**src/rtl/cu_pkg.sv**
```systemverilog
`default_nettype none
// ============================================================================
// cu_pkg -- FSM states, opcodes, ALU codes and strobe bit positions for control_unit
// Rev 1.0
// ============================================================================
package cu_pkg;

    typedef enum logic [3:0] {
        ST_RESET, ST_T0, ST_T1, ST_T2, ST_T3, ST_T4, ST_T5, ST_T6, ST_T7, ST_HALT, ST_FAULT
    } state_t;

    localparam logic [4:0] OP_LD   = 5'd0;
    localparam logic [4:0] OP_LDI  = 5'd1;
    localparam logic [4:0] OP_ST   = 5'd2;
    localparam logic [4:0] OP_ADD  = 5'd3;
    localparam logic [4:0] OP_SUB  = 5'd4;
    localparam logic [4:0] OP_AND  = 5'd5;
    localparam logic [4:0] OP_OR   = 5'd6;
    localparam logic [4:0] OP_SHR  = 5'd7;
    localparam logic [4:0] OP_SHL  = 5'd8;
    localparam logic [4:0] OP_ROR  = 5'd9;
    localparam logic [4:0] OP_ROL  = 5'd10;
    localparam logic [4:0] OP_ADDI = 5'd11;
    localparam logic [4:0] OP_ANDI = 5'd12;
    localparam logic [4:0] OP_ORI  = 5'd13;
    localparam logic [4:0] OP_MUL  = 5'd14;
    localparam logic [4:0] OP_DIV  = 5'd15;
    localparam logic [4:0] OP_JR   = 5'd16;
    localparam logic [4:0] OP_MFHI = 5'd17;
    localparam logic [4:0] OP_MFLO = 5'd18;
    localparam logic [4:0] OP_IN   = 5'd19;
    localparam logic [4:0] OP_OUT  = 5'd20;
    localparam logic [4:0] OP_NOP  = 5'd21;
    localparam logic [4:0] OP_HALT = 5'd22;

    localparam logic [3:0] ALU_ADD = 4'd0;
    localparam logic [3:0] ALU_SUB = 4'd1;
    localparam logic [3:0] ALU_AND = 4'd2;
    localparam logic [3:0] ALU_OR  = 4'd3;
    localparam logic [3:0] ALU_SHR = 4'd4;
    localparam logic [3:0] ALU_SHL = 4'd5;
    localparam logic [3:0] ALU_ROR = 4'd6;
    localparam logic [3:0] ALU_ROL = 4'd7;
    localparam logic [3:0] ALU_MUL = 4'd8;
    localparam logic [3:0] ALU_DIV = 4'd9;

    localparam int RS_REGFILE = 0;
    localparam int RS_HI      = 1;
    localparam int RS_LO      = 2;
    localparam int RS_ZHI     = 3;
    localparam int RS_ZLO     = 4;
    localparam int RS_PC      = 5;
    localparam int RS_MDR     = 6;
    localparam int RS_INPORT  = 7;
    localparam int RS_C       = 8;

    localparam int WE_REGFILE = 0;
    localparam int WE_HI      = 1;
    localparam int WE_LO      = 2;
    localparam int WE_PC      = 3;
    localparam int WE_Z       = 4;
    localparam int WE_MDR     = 5;
    localparam int WE_IR      = 6;
    localparam int WE_Y       = 7;
    localparam int WE_MAR     = 8;
    localparam int WE_OUTPORT = 9;

    // Address-forming instructions (ld, ldi, st) fall through to ADD.
    function automatic logic [3:0] alu_code(input logic [4:0] op);
        logic [3:0] code;
        case (op)
            OP_SUB:          code = ALU_SUB;
            OP_AND, OP_ANDI: code = ALU_AND;
            OP_OR, OP_ORI:   code = ALU_OR;
            OP_SHR:          code = ALU_SHR;
            OP_SHL:          code = ALU_SHL;
            OP_ROR:          code = ALU_ROR;
            OP_ROL:          code = ALU_ROL;
            OP_MUL:          code = ALU_MUL;
            OP_DIV:          code = ALU_DIV;
            default:         code = ALU_ADD;
        endcase
        return code;
    endfunction

endpackage
`default_nettype wire

```
**src/rtl/control_unit_mem_handshake.sv**
```systemverilog
`default_nettype none
// ============================================================================
// mem_handshake -- request/ready completion tracking; CU_TIMEOUT_EN adds a wait-cycle timeout
// Rev 1.0
// ============================================================================
module mem_handshake #(
    parameter int MEM_WAIT_MAX = 15
) (
    input  logic clk,
    input  logic rst,
    input  logic req,
    input  logic ready,
    output logic done,
    output logic timeout
);

    assign done = req & ready;

`ifdef CU_TIMEOUT_EN
    localparam int CNT_W = $clog2(MEM_WAIT_MAX + 1);

    logic [CNT_W-1:0] wait_cnt;

    // Memory states are never back to back, so clearing while idle covers state entry.
    always_ff @(posedge clk) begin
        if (rst || !req || ready) begin
            wait_cnt <= '0;
        end else begin
            wait_cnt <= wait_cnt + 1'b1;
        end
    end

    assign timeout = req & ~ready & (wait_cnt == CNT_W'(MEM_WAIT_MAX - 1));
`else
    localparam int unused_wait_max = MEM_WAIT_MAX;
    logic unused_inputs;
    assign unused_inputs = clk ^ rst;
    assign timeout       = 1'b0;
`endif

endmodule
`default_nettype wire

```
**src/rtl/control_unit.sv**
```systemverilog
`default_nettype none
// ============================================================================
// control_unit -- Mini-SRC hardwired fetch/execute sequencer (CU_TIMEOUT_EN: memory timeout to FAULT)
// Rev 1.0
// ============================================================================
module control_unit #(
    parameter int MEM_WAIT_MAX = 15
) (
    input  logic        clk,
    input  logic        in_reset,
    input  logic [31:0] in_ir,
    input  logic        in_mem_ready,
    output logic [8:0]  out_read_sel,
    output logic [9:0]  out_write_en,
    output logic [3:0]  out_regfile_location,
    output logic [3:0]  out_alu_opcode,
    output logic        out_mdr_select,
    output logic        out_inc_pc,
    output logic        out_BAout,
    output logic        out_reg_clear,
    output logic        out_mem_read,
    output logic        out_mem_write,
    output logic        out_instr_done,
    output logic        out_run,
    output logic        out_fault
);
    import cu_pkg::*;

    state_t state;

    logic [4:0] op;
    logic [3:0] ra, rb, rc;
    logic       is_alu, is_imm, is_addr, is_md;
    logic       rd_req, wr_req, mem_done, mem_timeout;
    logic       unused_ir;

    assign op = in_ir[31:27];
    assign ra = in_ir[26:23];
    assign rb = in_ir[22:19];
    assign rc = in_ir[18:15];
    assign unused_ir = ^in_ir[14:0];

    assign is_alu  = (op >= OP_ADD) && (op <= OP_ROL);
    assign is_imm  = (op >= OP_ADDI) && (op <= OP_ORI);
    assign is_addr = (op == OP_LD) || (op == OP_LDI) || (op == OP_ST);
    assign is_md   = (op == OP_MUL) || (op == OP_DIV);

    // Opcode is only trusted from T3 on, so the fetch read in T1 is decoded from state alone.
    assign rd_req = (state == ST_T1) || ((state == ST_T6) && (op == OP_LD));
    assign wr_req = (state == ST_T7) && (op == OP_ST);

    mem_handshake #(
        .MEM_WAIT_MAX (MEM_WAIT_MAX)
    ) u_mem_handshake (
        .clk     (clk),
        .rst     (in_reset),
        .req     (rd_req | wr_req),
        .ready   (in_mem_ready),
        .done    (mem_done),
        .timeout (mem_timeout)
    );

    always_ff @(posedge clk) begin
        if (in_reset) begin
            state <= ST_RESET;
        end else begin
            case (state)
                ST_RESET: state <= ST_T0;
                ST_T0:    state <= ST_T1;
                ST_T1: begin
                    if (mem_done)         state <= ST_T2;
                    else if (mem_timeout) state <= ST_FAULT;
                end
                ST_T2:    state <= ST_T3;
                ST_T3: begin
                    if (is_alu || is_imm || is_addr || is_md) state <= ST_T4;
                    else if (op == OP_HALT)                   state <= ST_HALT;
                    else if (op > OP_HALT)                    state <= ST_FAULT;
                    else                                      state <= ST_T0;
                end
                ST_T4:    state <= ST_T5;
                ST_T5: begin
                    if (is_md || (op == OP_LD) || (op == OP_ST)) state <= ST_T6;
                    else                                         state <= ST_T0;
                end
                ST_T6: begin
                    if (op == OP_LD) begin
                        if (mem_done)         state <= ST_T7;
                        else if (mem_timeout) state <= ST_FAULT;
                    end else if (op == OP_ST) begin
                        state <= ST_T7;
                    end else begin
                        state <= ST_T0;
                    end
                end
                ST_T7: begin
                    if (op == OP_ST) begin
                        if (mem_done)         state <= ST_T0;
                        else if (mem_timeout) state <= ST_FAULT;
                    end else begin
                        state <= ST_T0;
                    end
                end
                ST_HALT:  state <= ST_HALT;
                ST_FAULT: state <= ST_FAULT;
                default:  state <= ST_FAULT;
            endcase
        end
    end

    always_comb begin
        out_read_sel         = '0;
        out_write_en         = '0;
        out_regfile_location = '0;
        out_alu_opcode       = '0;
        out_mdr_select       = 1'b0;
        out_inc_pc           = 1'b0;
        out_BAout            = 1'b0;
        out_reg_clear        = 1'b0;
        out_mem_read         = rd_req;
        out_mem_write        = wr_req;
        out_instr_done       = 1'b0;
        out_run              = 1'b1;
        case (state)
            ST_RESET: out_reg_clear = 1'b1;
            ST_T0: begin
                out_read_sel[RS_PC]  = 1'b1;
                out_write_en[WE_MAR] = 1'b1;
                out_write_en[WE_PC]  = 1'b1;
                out_inc_pc           = 1'b1;
            end
            ST_T1: begin
                out_mdr_select       = 1'b1;
                out_write_en[WE_MDR] = mem_done;
            end
            ST_T2: begin
                out_read_sel[RS_MDR] = 1'b1;
                out_write_en[WE_IR]  = 1'b1;
            end
            ST_T3: begin
                if (is_alu || is_imm || is_addr) begin
                    out_read_sel[RS_REGFILE] = 1'b1;
                    out_regfile_location     = rb;
                    out_write_en[WE_Y]       = 1'b1;
                    out_BAout                = is_addr;
                end else if (is_md) begin
                    out_read_sel[RS_REGFILE] = 1'b1;
                    out_regfile_location     = ra;
                    out_write_en[WE_Y]       = 1'b1;
                end else begin
                    out_regfile_location = ra;
                    case (op)
                        OP_MFHI: begin
                            out_read_sel[RS_HI]      = 1'b1;
                            out_write_en[WE_REGFILE] = 1'b1;
                            out_instr_done           = 1'b1;
                        end
                        OP_MFLO: begin
                            out_read_sel[RS_LO]      = 1'b1;
                            out_write_en[WE_REGFILE] = 1'b1;
                            out_instr_done           = 1'b1;
                        end
                        OP_IN: begin
                            out_read_sel[RS_INPORT]  = 1'b1;
                            out_write_en[WE_REGFILE] = 1'b1;
                            out_instr_done           = 1'b1;
                        end
                        OP_OUT: begin
                            out_read_sel[RS_REGFILE] = 1'b1;
                            out_write_en[WE_OUTPORT] = 1'b1;
                            out_instr_done           = 1'b1;
                        end
                        OP_JR: begin
                            out_read_sel[RS_REGFILE] = 1'b1;
                            out_write_en[WE_PC]      = 1'b1;
                            out_instr_done           = 1'b1;
                        end
                        OP_NOP:  out_instr_done = 1'b1;
                        default: out_instr_done = 1'b0;
                    endcase
                end
            end
            ST_T4: begin
                if (is_md) begin
                    out_read_sel[RS_REGFILE] = 1'b1;
                    out_regfile_location     = rb;
                end else if (is_alu) begin
                    out_read_sel[RS_REGFILE] = 1'b1;
                    out_regfile_location     = rc;
                end else begin
                    out_read_sel[RS_C] = 1'b1;
                end
                out_alu_opcode     = alu_code(op);
                out_write_en[WE_Z] = 1'b1;
            end
            ST_T5: begin
                out_read_sel[RS_ZLO] = 1'b1;
                if (is_md) begin
                    out_write_en[WE_LO] = 1'b1;
                end else if ((op == OP_LD) || (op == OP_ST)) begin
                    out_write_en[WE_MAR] = 1'b1;
                end else begin
                    out_write_en[WE_REGFILE] = 1'b1;
                    out_regfile_location     = ra;
                    out_instr_done           = 1'b1;
                end
            end
            ST_T6: begin
                if (is_md) begin
                    out_read_sel[RS_ZHI] = 1'b1;
                    out_write_en[WE_HI]  = 1'b1;
                    out_instr_done       = 1'b1;
                end else if (op == OP_LD) begin
                    out_mdr_select       = 1'b1;
                    out_write_en[WE_MDR] = mem_done;
                end else begin
                    out_read_sel[RS_REGFILE] = 1'b1;
                    out_regfile_location     = ra;
                    out_write_en[WE_MDR]     = 1'b1;
                end
            end
            ST_T7: begin
                if (op == OP_ST) begin
                    out_instr_done = mem_done;
                end else begin
                    out_read_sel[RS_MDR]     = 1'b1;
                    out_write_en[WE_REGFILE] = 1'b1;
                    out_regfile_location     = ra;
                    out_instr_done           = 1'b1;
                end
            end
            default: out_run = 1'b0;
        endcase
    end

`ifdef CU_TIMEOUT_EN
    assign out_fault = (state == ST_FAULT);
`else
    assign out_fault = 1'b0;
`endif

endmodule
`default_nettype wire

```
**config.mk**
```make
export PLATFORM = ihp-sg13g2
export DESIGN_NAME = control_unit
export DESIGN_NICKNAME = d
export VERILOG_FILES = /design/src/rtl/cu_pkg.sv /design/src/rtl/control_unit_mem_handshake.sv /design/src/rtl/control_unit.sv
export SDC_FILE = /design/constraint.sdc
export NUM_CORES = 1
export LEC_CHECK = 0
export BUFFER_PORTS_ARGS = -buffer_cell sg13g2_buf_2
export CAP_MARGIN = 20
export CELL_PAD_IN_SITES_DETAIL_PLACEMENT = 1
export CELL_PAD_IN_SITES_GLOBAL_PLACEMENT = 2
export CORE_ASPECT_RATIO = 0.7
export CORE_MARGIN = 20
export CORE_UTILIZATION = 23
export DETAILED_ROUTE_END_ITERATION = 12
export GPL_ROUTABILITY_DRIVEN = 0
export GPL_TIMING_DRIVEN = 0
export PLACE_DENSITY = 0.83
export SETUP_SLACK_MARGIN = 0.1
export SLEW_MARGIN = 25
export SYNTH_ARGS = -nofsm -noshare
export SYNTH_HDL_FRONTEND = slang
export SYNTH_SLANG_ARGS = --single-unit
```
**constraint.sdc**
```tcl
create_clock -name clk -period 1.9 [get_ports clk]
set_input_delay 0.285 -clock clk [delete_from_list [all_inputs] [get_ports clk]]
set_output_delay 0.285 -clock clk [all_outputs]
set_load 0.02 [all_outputs]
```
==> metrics.yaml, run 1 <==
worst_setup_path:
  cp_slowest_cell: "nor4_2"
  cp.arrival_ps: 1430
  critical_path.max_stage_delay_ps: 260
  end_kind: "primary output"
  worstPathRequired_ps: 1620
  critPathBufInv: 3
  worst_setup_path_start_kind: "input port"
  cp_top_family: "simple AND/OR/NAND/NOR gates"
  crit_chain: "buf_8 > buf_1 > nor4_2 > nand2_1 > a22oi_1 > and3_2 > o21ai_1 > buf_2"
  path_class: "in -> out"
  path_max_fanout: 8
pwr:
  ir_worst_vdd_uv: 3200
  p_per_area_nw_per_um2: 382
  power_mw: 0.851
  p_leak_nw: 238
yosys:
  syn_inst: 151
  yosysWarnings: 1
  syn_avg_cell_area_um2: 10.3
  synth-seq-cells: 4
  synth_area_um2: 1550
  yosysSeqAreaShare_pct: 12.6
  ys_types: 31
sta:
  rsz0062_at_grt: "no"
  tightest_slew_ps: 232
  relSlewSlack_pct: 90.8
  hold_violations: 0
  fmax_ghz: 0.583
  fin_tns_setup_ps: 0
  setup_viol: 0
  skew_ps: 1.04
  fin_ws_ps: 186
  min_period_ps: 1710
  fin_crit_sh_pct: 90.2
  drv_fanout: 0
  maxSlewViolCount: 0
floorplan:
  fp.dieW_um: 138
  io-pin-count: 71
  die_y_um: 109
  rows: 17
  core_um2: 6290
  dieArea_um2: 15000
  nWellTaps: 0
  start_util_pct: 24.7
clock_network:
  cts_root_buffer: "buf_4"
  cts_buffer_depth: 2
  h-tree-depth: 1
  cts.sinks: 4
  cts_buffers: 3
  clkTransAtPathRegs_ps: 30
  clkLatencyLatePin_ps: 150
  cts_tree: "done"
run_status:
  status: "finished, final reports clean"
drt:
  drcViolationCount: 0
  dr.first_iter.drc_count: 53
  wire_per_inst_um: 25.9
  dr.pass1.iters: 4
  via_per_inst: 5.65
  wirelength_um: 5790
  detailroute.via_count: 1260
  ant_nets: 0
grt:
  overflow: 0
  grt_max_degree: 9
  grt_pass1_wl_um: 9060
  grt_pass1_vias: 1425
  grt_antenna_before_repair: 0
  track_usage_pct: 5.15
finish:
  area_delta_synth_final_pct: 43.6
  largest_register_ffs: 4
  drive_above_1_share_pct: 32.7
  nFillCells: 527
  n_antenna_cell: 0
  top_regs: "state (4)"
  postLayoutCoreUtil_pct: 35.4
  layout.nets: 260
  fin_cells: 223
  regMostFlops: "state"
placement:
  place_ws_ps: 76.8
  dp_cells: 215
  io_buffers: 52
  place_hpwl_um: 4990
job:
  cap_violations: 0
worst_hold_path:
  hold_class: "in -> reg"
[cell type report]
cell class	instances	area (µm²)	share of cell area, %
sequential	4	196	8.79
clock buffer	3	43.5	1.95
timing repair buffer	66	586	26.3
tie	5	36.3	1.63
multi-input combinational	119	1170	52.7
inverter	12	65.3	2.93
buffer	14	127	5.70
[placed cells by master, fill, tap and decap left out, drive strengths merged, types with 2 or more instances in the layout]
cell type | Yosys | routed
o21ai | 12 | 12
nand2 | 6 | 6
tiehi | 1 | 4
a21o | 3 | 3
or2 | 4 | 4
nand3 | 9 | 9
xnor2 | 2 | 2
inv | 12 | 12
a21oi | 10 | 10
nor4 | 5 | 5
a22oi | 7 | 7
nor2b | 5 | 5
nor3 | 9 | 9
nor2 | 19 | 19
buf | 14 | 83
nand2b | 10 | 10
dfrbpq | 4 | 4
and2 | 7 | 7
a221oi | 3 | 3
and4 | 2 | 2
[power breakdown]
part           switching [mW]  internal (mW)  total [mW]
clock                  0.0218         0.0572      0.0792
combinational           0.358          0.248       0.607
sequential             0.0110          0.154       0.165
total                   0.391          0.460       0.851
[cells in the mapped netlist, drive strengths merged]
library cell  instances  area, µm²
inv                  12       65.3
dfrbpq                4        196
and3                  1       12.7
xnor2                 2       29.0
nor3                  9       81.6
buf                  14        127
tielo                 1       7.26
and4                  2       29.0
a221oi                3       43.5
nor4                  5       65.3
nand2b               10       96.2
nand4                 1       10.9
a22oi                 7       75.9
nand2                 6       43.5
tiehi                 1       7.26
o21ai                12        109
and2                  7       63.5
or3                   1       12.7
nand3b                1       12.7
mux2                  1       18.1
a21oi                10       90.7
or4                   1       14.5
a21o                  3       38.1
nor2b                 5       45.4
nor2                 19        138
or2                   4       36.3
nand3                 9       81.6
[repair_timing]
action,4_1_cts,5_1_grt
endpoints found under the setup margin,4,9
setup buffers,0,5
cloned,0,0
gates resized for setup,1,8
hold buffers,0,0
pin swaps,1,3
[per-layer routing]
metal / share of wire [%] / track usage (%) / wire length (µm) / up-vias
Metal5: 0 / 0 / 0 / -
Metal4: 0.81 / 0 / 47 / 0
Metal3: 52 / 9.86 / 2980 / 11
Metal2: 48 / 10.8 / 2760 / 589
Metal1: - / - / - / 660
[worst paths after layout]
path                                       startpoint                      end  slack, ps  cells after the start
worst min register to register  state[1]$_SDFFE_PP0P_    state[1]$_SDFFE_PP0P_        420                      3
worst max-delay path                        in_ir[27]  out_regfile_location[1]        190                      8
worst max register to register  state[2]$_SDFFE_PP0P_    state[3]$_SDFFE_PP0P_        680                      7
worst min-delay path                         in_reset    state[1]$_SDFFE_PP0P_        260                      2
[through the flow]
stage	hold WS [ps]	area, µm²
3_5_place_dp	418	2110
3_3_place_gp	423	2040
2_1_floorplan	341	1570
6_report	263	2230
5_1_grt	266	2230
4_1_cts	260	2160
[kinds of logic (layout without fill, tap and decap cells)]
group / Yosys count / in the layout / share of synthesized area [%]
and+or+nand+nor: 81 / 81 / 48.0
DFF: 4 / 4 / 12.6
other: 2 / 5 / 0.936
AOI/OAI and AO/OA: 35 / 35 / 23.0
xor gates and xnor gates: 2 / 2 / 1.87
buffers and inverters: 26 / 95 / 12.4
muxes: 1 / 1 / 1.17
No activity file was read; power rests on OpenSTA's default activity.
==> inputs of run 2 (changes only) <==
--- a/config.mk
+++ b/config.mk
@@ -5,6 +5,7 @@
 export SDC_FILE = /design/constraint.sdc
 export NUM_CORES = 1
 export LEC_CHECK = 0
+export ABC_AREA = 1
 export BUFFER_PORTS_ARGS = -buffer_cell sg13g2_buf_2
 export CAP_MARGIN = 20
 export CELL_PAD_IN_SITES_DETAIL_PLACEMENT = 1
@@ -15,7 +16,7 @@
 export DETAILED_ROUTE_END_ITERATION = 12
 export GPL_ROUTABILITY_DRIVEN = 0
 export GPL_TIMING_DRIVEN = 0
-export PLACE_DENSITY = 0.83
+export PLACE_DENSITY = 0.92
 export SETUP_SLACK_MARGIN = 0.1
 export SLEW_MARGIN = 25
 export SYNTH_ARGS = -nofsm -noshare
==> run 2 against run 1 <==
Effect of this change: setup slack improved by 85 ps; clock-buffer cell count did not move; wire length fell by 3.0%; global-route usage fell by 0.37 points; final cell count rose by 8.1%; sequential power rose by 7%; sequential cell count did not move; clock power barely moved; register-to-register slack improved by 110 ps; synthesized cell count rose by 20%; synthesized area rose by 7.3%; sequential share of layout area barely moved; critical endpoint is now out_regfile_location[3]; largest cell class unchanged.
==> metrics.yaml, run 2 <==
finish:
  layout_common_cells: "53 x buf_2, 36 x nand2_1, 30 x nor2_1"  # was 60 x buf_2, 18 x buf_1, 17 x nor2_1
  drive_above_1_share_pct: 36.5  # was 32.7%
  top_regs: "state (4)"  # unchanged
  n_antenna_cell: 0  # unchanged
  area_delta_synth_final_pct: 33.3  # was 43.6%
  layout.nets: 278  # was 260
  design_area_um2: 2220  # was 2230 µm²
  final_common_cell: "buf_2"  # unchanged
  regMostFlops: "state"  # unchanged
  largest_register_ffs: 4  # unchanged
sta:
  fin_crit_sh_pct: 85.8  # was 90.2%
  rsz0062_at_grt: "no"  # unchanged
  hold_violations: 0  # unchanged
  setup_viol: 0  # unchanged
  fin_ws_ps: 270  # was 186 ps
  tightest_slew_ps: 226  # was 232 ps
  fin_tns_setup_ps: 0  # unchanged
  fmax_ghz: 0.614  # was 0.583 GHz
  relSlewSlack_pct: 91.0  # was 90.8%
  drv_fanout: 0  # unchanged
  skew_ps: 0.864  # was 1.04 ps
  min_period_ps: 1630  # was 1710 ps
  maxSlewViolCount: 0  # unchanged
yosys:
  yosysWarnings: 1  # unchanged
  synthTopCellsByArea: "nand2_1 16%, nor2_1 13%, dfrbpq_1 12%"  # was dfrbpq_1 13%, nor2_1 8.9%, o21ai_1 7.0%
  synth_top_area_share_pct: 15.7  # was 12.6%
  synth_area_um2: 1660  # was 1550 µm²
  synth-seq-cells: 4  # unchanged
  ys_types: 26  # was 31
  synth_ff_type: "dfrbpq_1"  # unchanged
  syn_inst: 181  # was 151
  syn_avg_cell_area_um2: 9.19  # was 10.3 µm²
  synth_most_common_cell: "nand2_1"  # was nor2_1
  yosys-top-cells-count: "36 x nand2_1, 30 x nor2_1, 23 x inv_1, 14 x nor2b_1, 10 x nor2_2"  # was 19 x nor2_1, 12 x inv_1, 12 x o21ai_1, 10 x a21oi_1
  synth_top_cell_by_area: "nand2_1"  # was dfrbpq_1
  yosysSeqAreaShare_pct: 11.8  # was 12.6%
worst_hold_path:
  whs_path_depth: 4  # was 2
  hold_class: "in -> reg"  # unchanged
pwr:
  ir_worst_vdd_uv: 3060  # was 3200 µV
  p_per_area_nw_per_um2: 371  # was 382 nW/µm²
  p_leak_nw: 274  # was 238 nW
grt:
  track_usage_pct: 4.78  # was 5.15%
  overflow: 0  # unchanged
  grt_antenna_before_repair: 0  # unchanged
  grt_max_degree: 9  # unchanged
  grt_pass1_vias: 1350  # was 1425
  grt_pass1_wl_um: 8470  # was 9060 µm
floorplan:
  io-pin-count: 71  # unchanged
  fp.dieW_um: 142  # was 138 µm
  nWellTaps: 0  # unchanged
  die_y_um: 111  # was 109 µm
  dieArea_um2: 15700  # was 15000 µm²
  core_um2: 6890  # was 6290 µm²
  rows: 18  # was 17
  start_util_pct: 24.1  # was 24.7%
worst_setup_path:
  cp_top_family: "simple AND/OR/NAND/NOR gates"  # unchanged
  path_class: "in -> out"  # unchanged
  cp.arrival_ps: 1340  # was 1430 ps
  critical_path.max_stage_delay_ps: 250  # was 260 ps
  worst_setup_path_start_kind: "input port"  # unchanged
  end_kind: "primary output"  # unchanged
  cp_slowest_cell: "nand3_1"  # was nor4_2
  reg2reg_depth: 9  # was 7
  worstPathRequired_ps: 1620  # about the same
  critPathBufInv: 5  # was 3
  cp.depth: 11  # was 8
  path_max_fanout: 8  # unchanged
  crit_chain: "buf_8 > buf_1 > inv_2 > nand2_2 > inv_1 > o21ai_1 > nand3_1 > nor2b_1 > nor2_1 > nand2_1 > buf_2"  # was buf_8 > buf_1 > nor4_2 > nand2_1 > a22oi_1 > and3_2 > o21ai_1 > buf_2
drt:
  wirelength_um: 5610  # was 5790 µm
  wire_per_inst_um: 23.3  # was 25.9 µm
  dr_wl_metal3_um: 2780  # was 2980 µm
  wl_metal2_um: 2770  # was 2760 µm
  metal4WireLength_um: 51  # was 47 µm
  drcViolationCount: 0  # unchanged
  via_per_inst: 5.07  # was 5.65
  ant_nets: 0  # unchanged
  dr.first_iter.drc_count: 65  # was 53
  detailroute.via_count: 1221  # was 1260
  dr.pass1.iters: 4  # unchanged
placement:
  dpl-instance-area_um2: 2170  # was 2110 µm²
  place_hpwl_um: 5060  # was 4990 µm
  io_buffers: 53  # was 52
  place_ws_ps: 260  # was 76.8 ps
clock_network:
  cts_buffer_depth: 2  # unchanged
  post_cts_resized: 0  # was 1
  cts_setup_buffers: 0  # unchanged
  cts_tree: "done"  # unchanged
  h-tree-depth: 1  # unchanged
  cts_buffers: 3  # unchanged
  cts_root_buffer: "buf_4"  # unchanged
  cts.sinks: 4  # unchanged
  clkTransAtPathRegs_ps: 30  # about the same
  clkLatencyLatePin_ps: 150  # about the same
  cts_hold_buf: 0  # unchanged
job:
  cap_violations: 0  # unchanged
run_status:
  status: "finished, final reports clean"  # unchanged
-- run 2: changes by cell type after synthesis, sizes merged, moves of 6 or more --
cell / delta
nand2b: -9
inv: +20
o21ai: -6
buf: -9
and2: -6
nand2: +37
nor2b: +10
a22oi: -6
nor2: +21
-- run 2: report_power, final --
| part | internal, mW | switching [mW] |
|---|---|---|
| Combinational | 0.210 | 0.356 |
| Sequential | 0.157 | 0.0199 |
| Clock | 0.0572 | 0.0218 |
| Total | 0.424 | 0.397 |
-- run 2: cells by family (layout without fill, tap and decap cells) --
logic type	Yosys count	in the layout	synth area share [%]
buffers and inverters	37	94	15.0
DFF	4	4	11.8
other	2	5	0.872
and+or+nand+nor	124	124	64.2
AOI/OAI and AO/OA	14	14	8.07
-- run 2: worst reg2reg max path, stage delays in order, from the launching register on --
cell and delay, ps:
dfrbpq_1 210, inv_4 50, nand2_2 90, nor3_2 190, nand2_2 90, nand3_1 120
nand2_2 100, inv_1 50, nor2_1 40, nor2_1 60
-- run 2: worst paths after layout --
check | endpoint | slack, ps | from
setup / recovery | out_regfile_location[3] | 270 | in_ir[31]
hold / removal | state[3]$_SDFFE_PP0P_ | 340 | in_reset
hold reg to reg | state[1]$_SDFFE_PP0P_ | 470 | state[1]$_SDFFE_PP0P_
setup reg to reg | state[1]$_SDFFE_PP0P_ | 790 | state[3]$_SDFFE_PP0P_
-- run 2: layout make-up --
| type | count | area, µm² |
|---|---|---|
| Inverter | 32 | 198 |
| Sequential cell | 4 | 196 |
| Timing Repair Buffer | 54 | 488 |
| Buffer | 5 | 52.6 |
| Clock buffer | 3 | 43.5 |
| Multi-Input combinational cell | 138 | 1200 |
| Fill cell | 579 | 4670 |
| Tie cell | 5 | 36.3 |
-- run 2: metal layers --
| metal | vias to the layer above | track usage, % | share of wire, % |
|---|---|---|---|
| Metal4 | 0 | 0 | 0.91 |
| Metal1 | 669 | - | - |
| Metal5 | - | 0 | 0 |
| Metal3 | 13 | 8.49 | 50 |
| Metal2 | 539 | 10.9 | 49 |
-- run 2: through the flow --
stage	hold slack, ps	util [%]	power (mW)	std cells
after floorplan	389	-	0.544	184
final	338	32.2	0.822	241
after global placement	457	31.4	0.737	237
after global routing	346	32.2	0.882	241
after CTS	340	32.2	0.829	241
after detailed placement	461	31.5	0.746	238
==> inputs of run 3 (changes only) <==
--- a/config.mk
+++ b/config.mk
@@ -10,13 +10,12 @@
 export CAP_MARGIN = 20
 export CELL_PAD_IN_SITES_DETAIL_PLACEMENT = 1
 export CELL_PAD_IN_SITES_GLOBAL_PLACEMENT = 2
-export CORE_ASPECT_RATIO = 0.7
 export CORE_MARGIN = 20
-export CORE_UTILIZATION = 23
+export CORE_UTILIZATION = 21
 export DETAILED_ROUTE_END_ITERATION = 12
 export GPL_ROUTABILITY_DRIVEN = 0
 export GPL_TIMING_DRIVEN = 0
-export PLACE_DENSITY = 0.92
+export PLACE_DENSITY = 0.85
 export SETUP_SLACK_MARGIN = 0.1
 export SLEW_MARGIN = 25
 export SYNTH_ARGS = -nofsm -noshare
==> constraint.sdc (replaced) <==
create_clock -name clk -period 1.7 [get_ports clk]
set_input_delay 0.255 -clock clk [delete_from_list [all_inputs] [get_ports clk]]
set_output_delay 0.255 -clock clk [all_outputs]
set_load 0.02 [all_outputs]
==> run 3 against run 2 <==
Effect of this change: highest routed layer unchanged; sequential share of layout area decreased by 0.27 points; utilization down 1.2 points; clock skew is essentially flat; wire length down 1.8%; cell area increased by 3.2%; die area is 5.7% higher; sequential cell count stayed put; combinational power grew 12%; first-iteration DRC count shrank 35%; non-clock buffer count rose by 6; final cell count increased by 2.5%; global-route usage down 0.44 points; largest cell class unchanged.
==> metrics.yaml, run 3 (synthesis results as in run 2) <==
worst_setup_path:
  critPathCapture: "out_write_en[0]"  # was out_regfile_location[3]
  worstPathRequired_ps: 1440  # was 1620 ps
  cp.depth: 6  # was 11
  cp_slowest_cell: "nand3_1"  # unchanged
  critPathBufInv: 2  # was 5
  worst_setup_path_start_kind: "register"  # was input port
  reg2reg_depth: 9  # unchanged
  end_kind: "primary output"  # unchanged
  rr_startpoint: "state[3]$_SDFFE_PP0P_"  # unchanged
  rrSetupSlack_ps: 530  # was 790 ps
  path_class: "reg -> out"  # was in -> out
  cp.arrival_ps: 1230  # was 1340 ps
  r2r_end: "state[0]$_SDFFE_PP0P_"  # was state[1]$_SDFFE_PP0P_
  critical_path.max_stage_delay_ps: 250  # about the same
  cp_top_family: "simple AND/OR/NAND/NOR gates"  # unchanged
  crit_chain: "inv_4 > nand2_2 > nor2_2 > nand3_1 > o21ai_1 > buf_2"  # was buf_8 > buf_1 > inv_2 > nand2_2 > inv_1 > o21ai_1 > nand3_1 > nor2b_1 > nor2_1 > nand2_1 > buf_2
  path_max_fanout: 5  # was 8
  cp-startpoint: "state[3]$_SDFFE_PP0P_"  # was in_ir[31]
sta:
  hold_slack_ps: 313  # was 338 ps
  fin_crit_sh_pct: 87.2
  setup_viol: 0  # unchanged
  min_period_ps: 1480
  fmax_ghz: 0.675
  fin_tns_setup_ps: 0  # unchanged
  maxSlewViolCount: 0  # unchanged
  rsz0062_at_grt: "no"  # unchanged
  relSlewSlack_pct: 90.6  # was 91.0%
  skew_ps: 0.465  # was 0.864 ps
  hold_violations: 0  # unchanged
  drv_fanout: 0  # unchanged
  tightest_slew_ps: 235  # was 226 ps
finish:
  regMostFlops: "state"  # unchanged
  final_common_cell: "buf_2"  # unchanged
  nFillCells: 627  # was 579
  layout.nets: 284  # was 278
  drive_above_1_share_pct: 36.8  # was 36.5%
  n_antenna_cell: 0  # unchanged
  top_regs: "state (4)"  # unchanged
  layout_common_cells: "53 x buf_2, 36 x nand2_1, 29 x nor2_1"  # was 53 x buf_2, 36 x nand2_1, 30 x nor2_1
  area_delta_synth_final_pct: 37.5  # was 33.3%
  design_area_um2: 2290  # was 2220 µm²
  fin_cells: 247  # was 241
  largest_register_ffs: 4  # unchanged
placement:
  dp_cells: 238  # unchanged
  dpl-instance-area_um2: 2170  # unchanged
  io_buffers: 53  # unchanged
  place_hpwl_um: 4920  # was 5060 µm
worst_hold_path:
  hold_start: "in_reset"  # unchanged
  hold_class: "in -> reg"  # unchanged
drt:
  ant_nets: 0  # unchanged
  drcViolationCount: 0  # unchanged
  detailroute.via_count: 1234  # was 1221
  dr.pass1.iters: 4  # unchanged
  wirelength_um: 5510  # was 5610 µm
  metal4WireLength_um: 31  # was 51 µm
  routed.top_layer: "Metal4"  # unchanged
  wire_per_inst_um: 22.3  # was 23.3 µm
  dr.first_iter.drc_count: 42  # was 65
  dr_wl_metal3_um: 2380  # was 2780 µm
  wl_metal2_um: 3100  # was 2770 µm
  via_per_inst: 5.00  # was 5.07
clock_network:
  cts.sinks: 4  # unchanged
  cts_hold_buf: 0  # unchanged
  clkLatencyLatePin_ps: 150  # about the same
  clkTransAtPathRegs_ps: 30  # about the same
  cts_buffer_depth: 2  # unchanged
  cts_buffers: 3  # unchanged
  cts_tree: "done"  # unchanged
  h-tree-depth: 1  # unchanged
  cts_root_buffer: "buf_4"  # unchanged
floorplan:
  die_y_um: 129  # was 111 µm
  rows: 22  # was 18
  start_util_pct: 22.5  # was 24.1%
  core_um2: 7380  # was 6890 µm²
  fp.dieW_um: 129  # was 142 µm
  dieArea_um2: 16600  # was 15700 µm²
  nWellTaps: 0  # unchanged
  io-pin-count: 71  # unchanged
grt:
  grt_max_degree: 9  # unchanged
  grt_pass1_vias: 1330  # was 1350
  grt_antenna_before_repair: 0  # unchanged
  overflow: 0  # unchanged
  grt_pass1_wl_um: 8270  # was 8470 µm
  track_usage_pct: 4.33  # was 4.78%
pwr:
  power_mw: 0.916  # was 0.822 mW
  ir_worst_vdd_uv: 3880  # was 3060 µV
  p_per_area_nw_per_um2: 400  # was 371 nW/µm²
  p_leak_nw: 298  # was 274 nW
job:
  cap_violations: 0  # unchanged
run_status:
  status: "finished, final reports clean"  # unchanged
==> run 3: changes by cell type in the layout (fill, tap and decap cells not counted), sizes merged <==
cell	delta
buf	+6
==> run 3: timing repair <==
item / CTS / global route
endpoints found under the setup margin: 0 / 4
resized for setup: 0 / 1
setup buffers: 0 / 6
hold endpoints to repair: 0 / 0
==> run 3: per-layer routing <==
metal	track usage (%)	up-vias
Metal3	6.68	4
Metal2	11.2	550
Metal1	-	680
Metal5	0	-
Metal4	0	0
==> run 3: power breakdown <==
part           switching [mW]  total, mW  internal, mW
sequential             0.0208      0.196         0.175
clock                  0.0218     0.0860        0.0639
combinational           0.397      0.634         0.237
total                   0.439      0.916         0.476
==> run 3: worst min-delay path, cell delays in order <==
cell     delay (ps)
buf_2            50
inv_1            40
nand2_1          50
nor2b_1          30
==> run 3: final cells by class <==
type                       count  area [µm²]  share of cell area, %
timing repair buffer          60         555                   24.3
clock buffer                   3        43.5                   1.90
multi-input combinational    138        1210                   52.7
tie                            5        36.3                   1.59
inverter                      32         198                   8.64
buffer                         5        52.6                   2.30
sequential                     4         196                   8.56
==> run 3: how the worst min path moves through the flow <==
stage | depth (start not counted) | slack, ps | end
floorplan | 3 | 380 | state[3]$_SDFFE_PP0P_
global route | 4 | 330 | state[3]$_SDFFE_PP0P_
CTS | 4 | 320 | state[3]$_SDFFE_PP0P_
detailed placement | 4 | 430 | state[3]$_SDFFE_PP0P_
finish | 4 | 310 | state[3]$_SDFFE_PP0P_
global placement | 4 | 430 | state[3]$_SDFFE_PP0P_
==> run 3: through the flow <==
step	util, %	setup slack, ps
floorplan	-	459
global placement	29.3	247
detailed placement	29.4	170
CTS	30.0	166
global route	31.0	99.4
finish	31.0	218
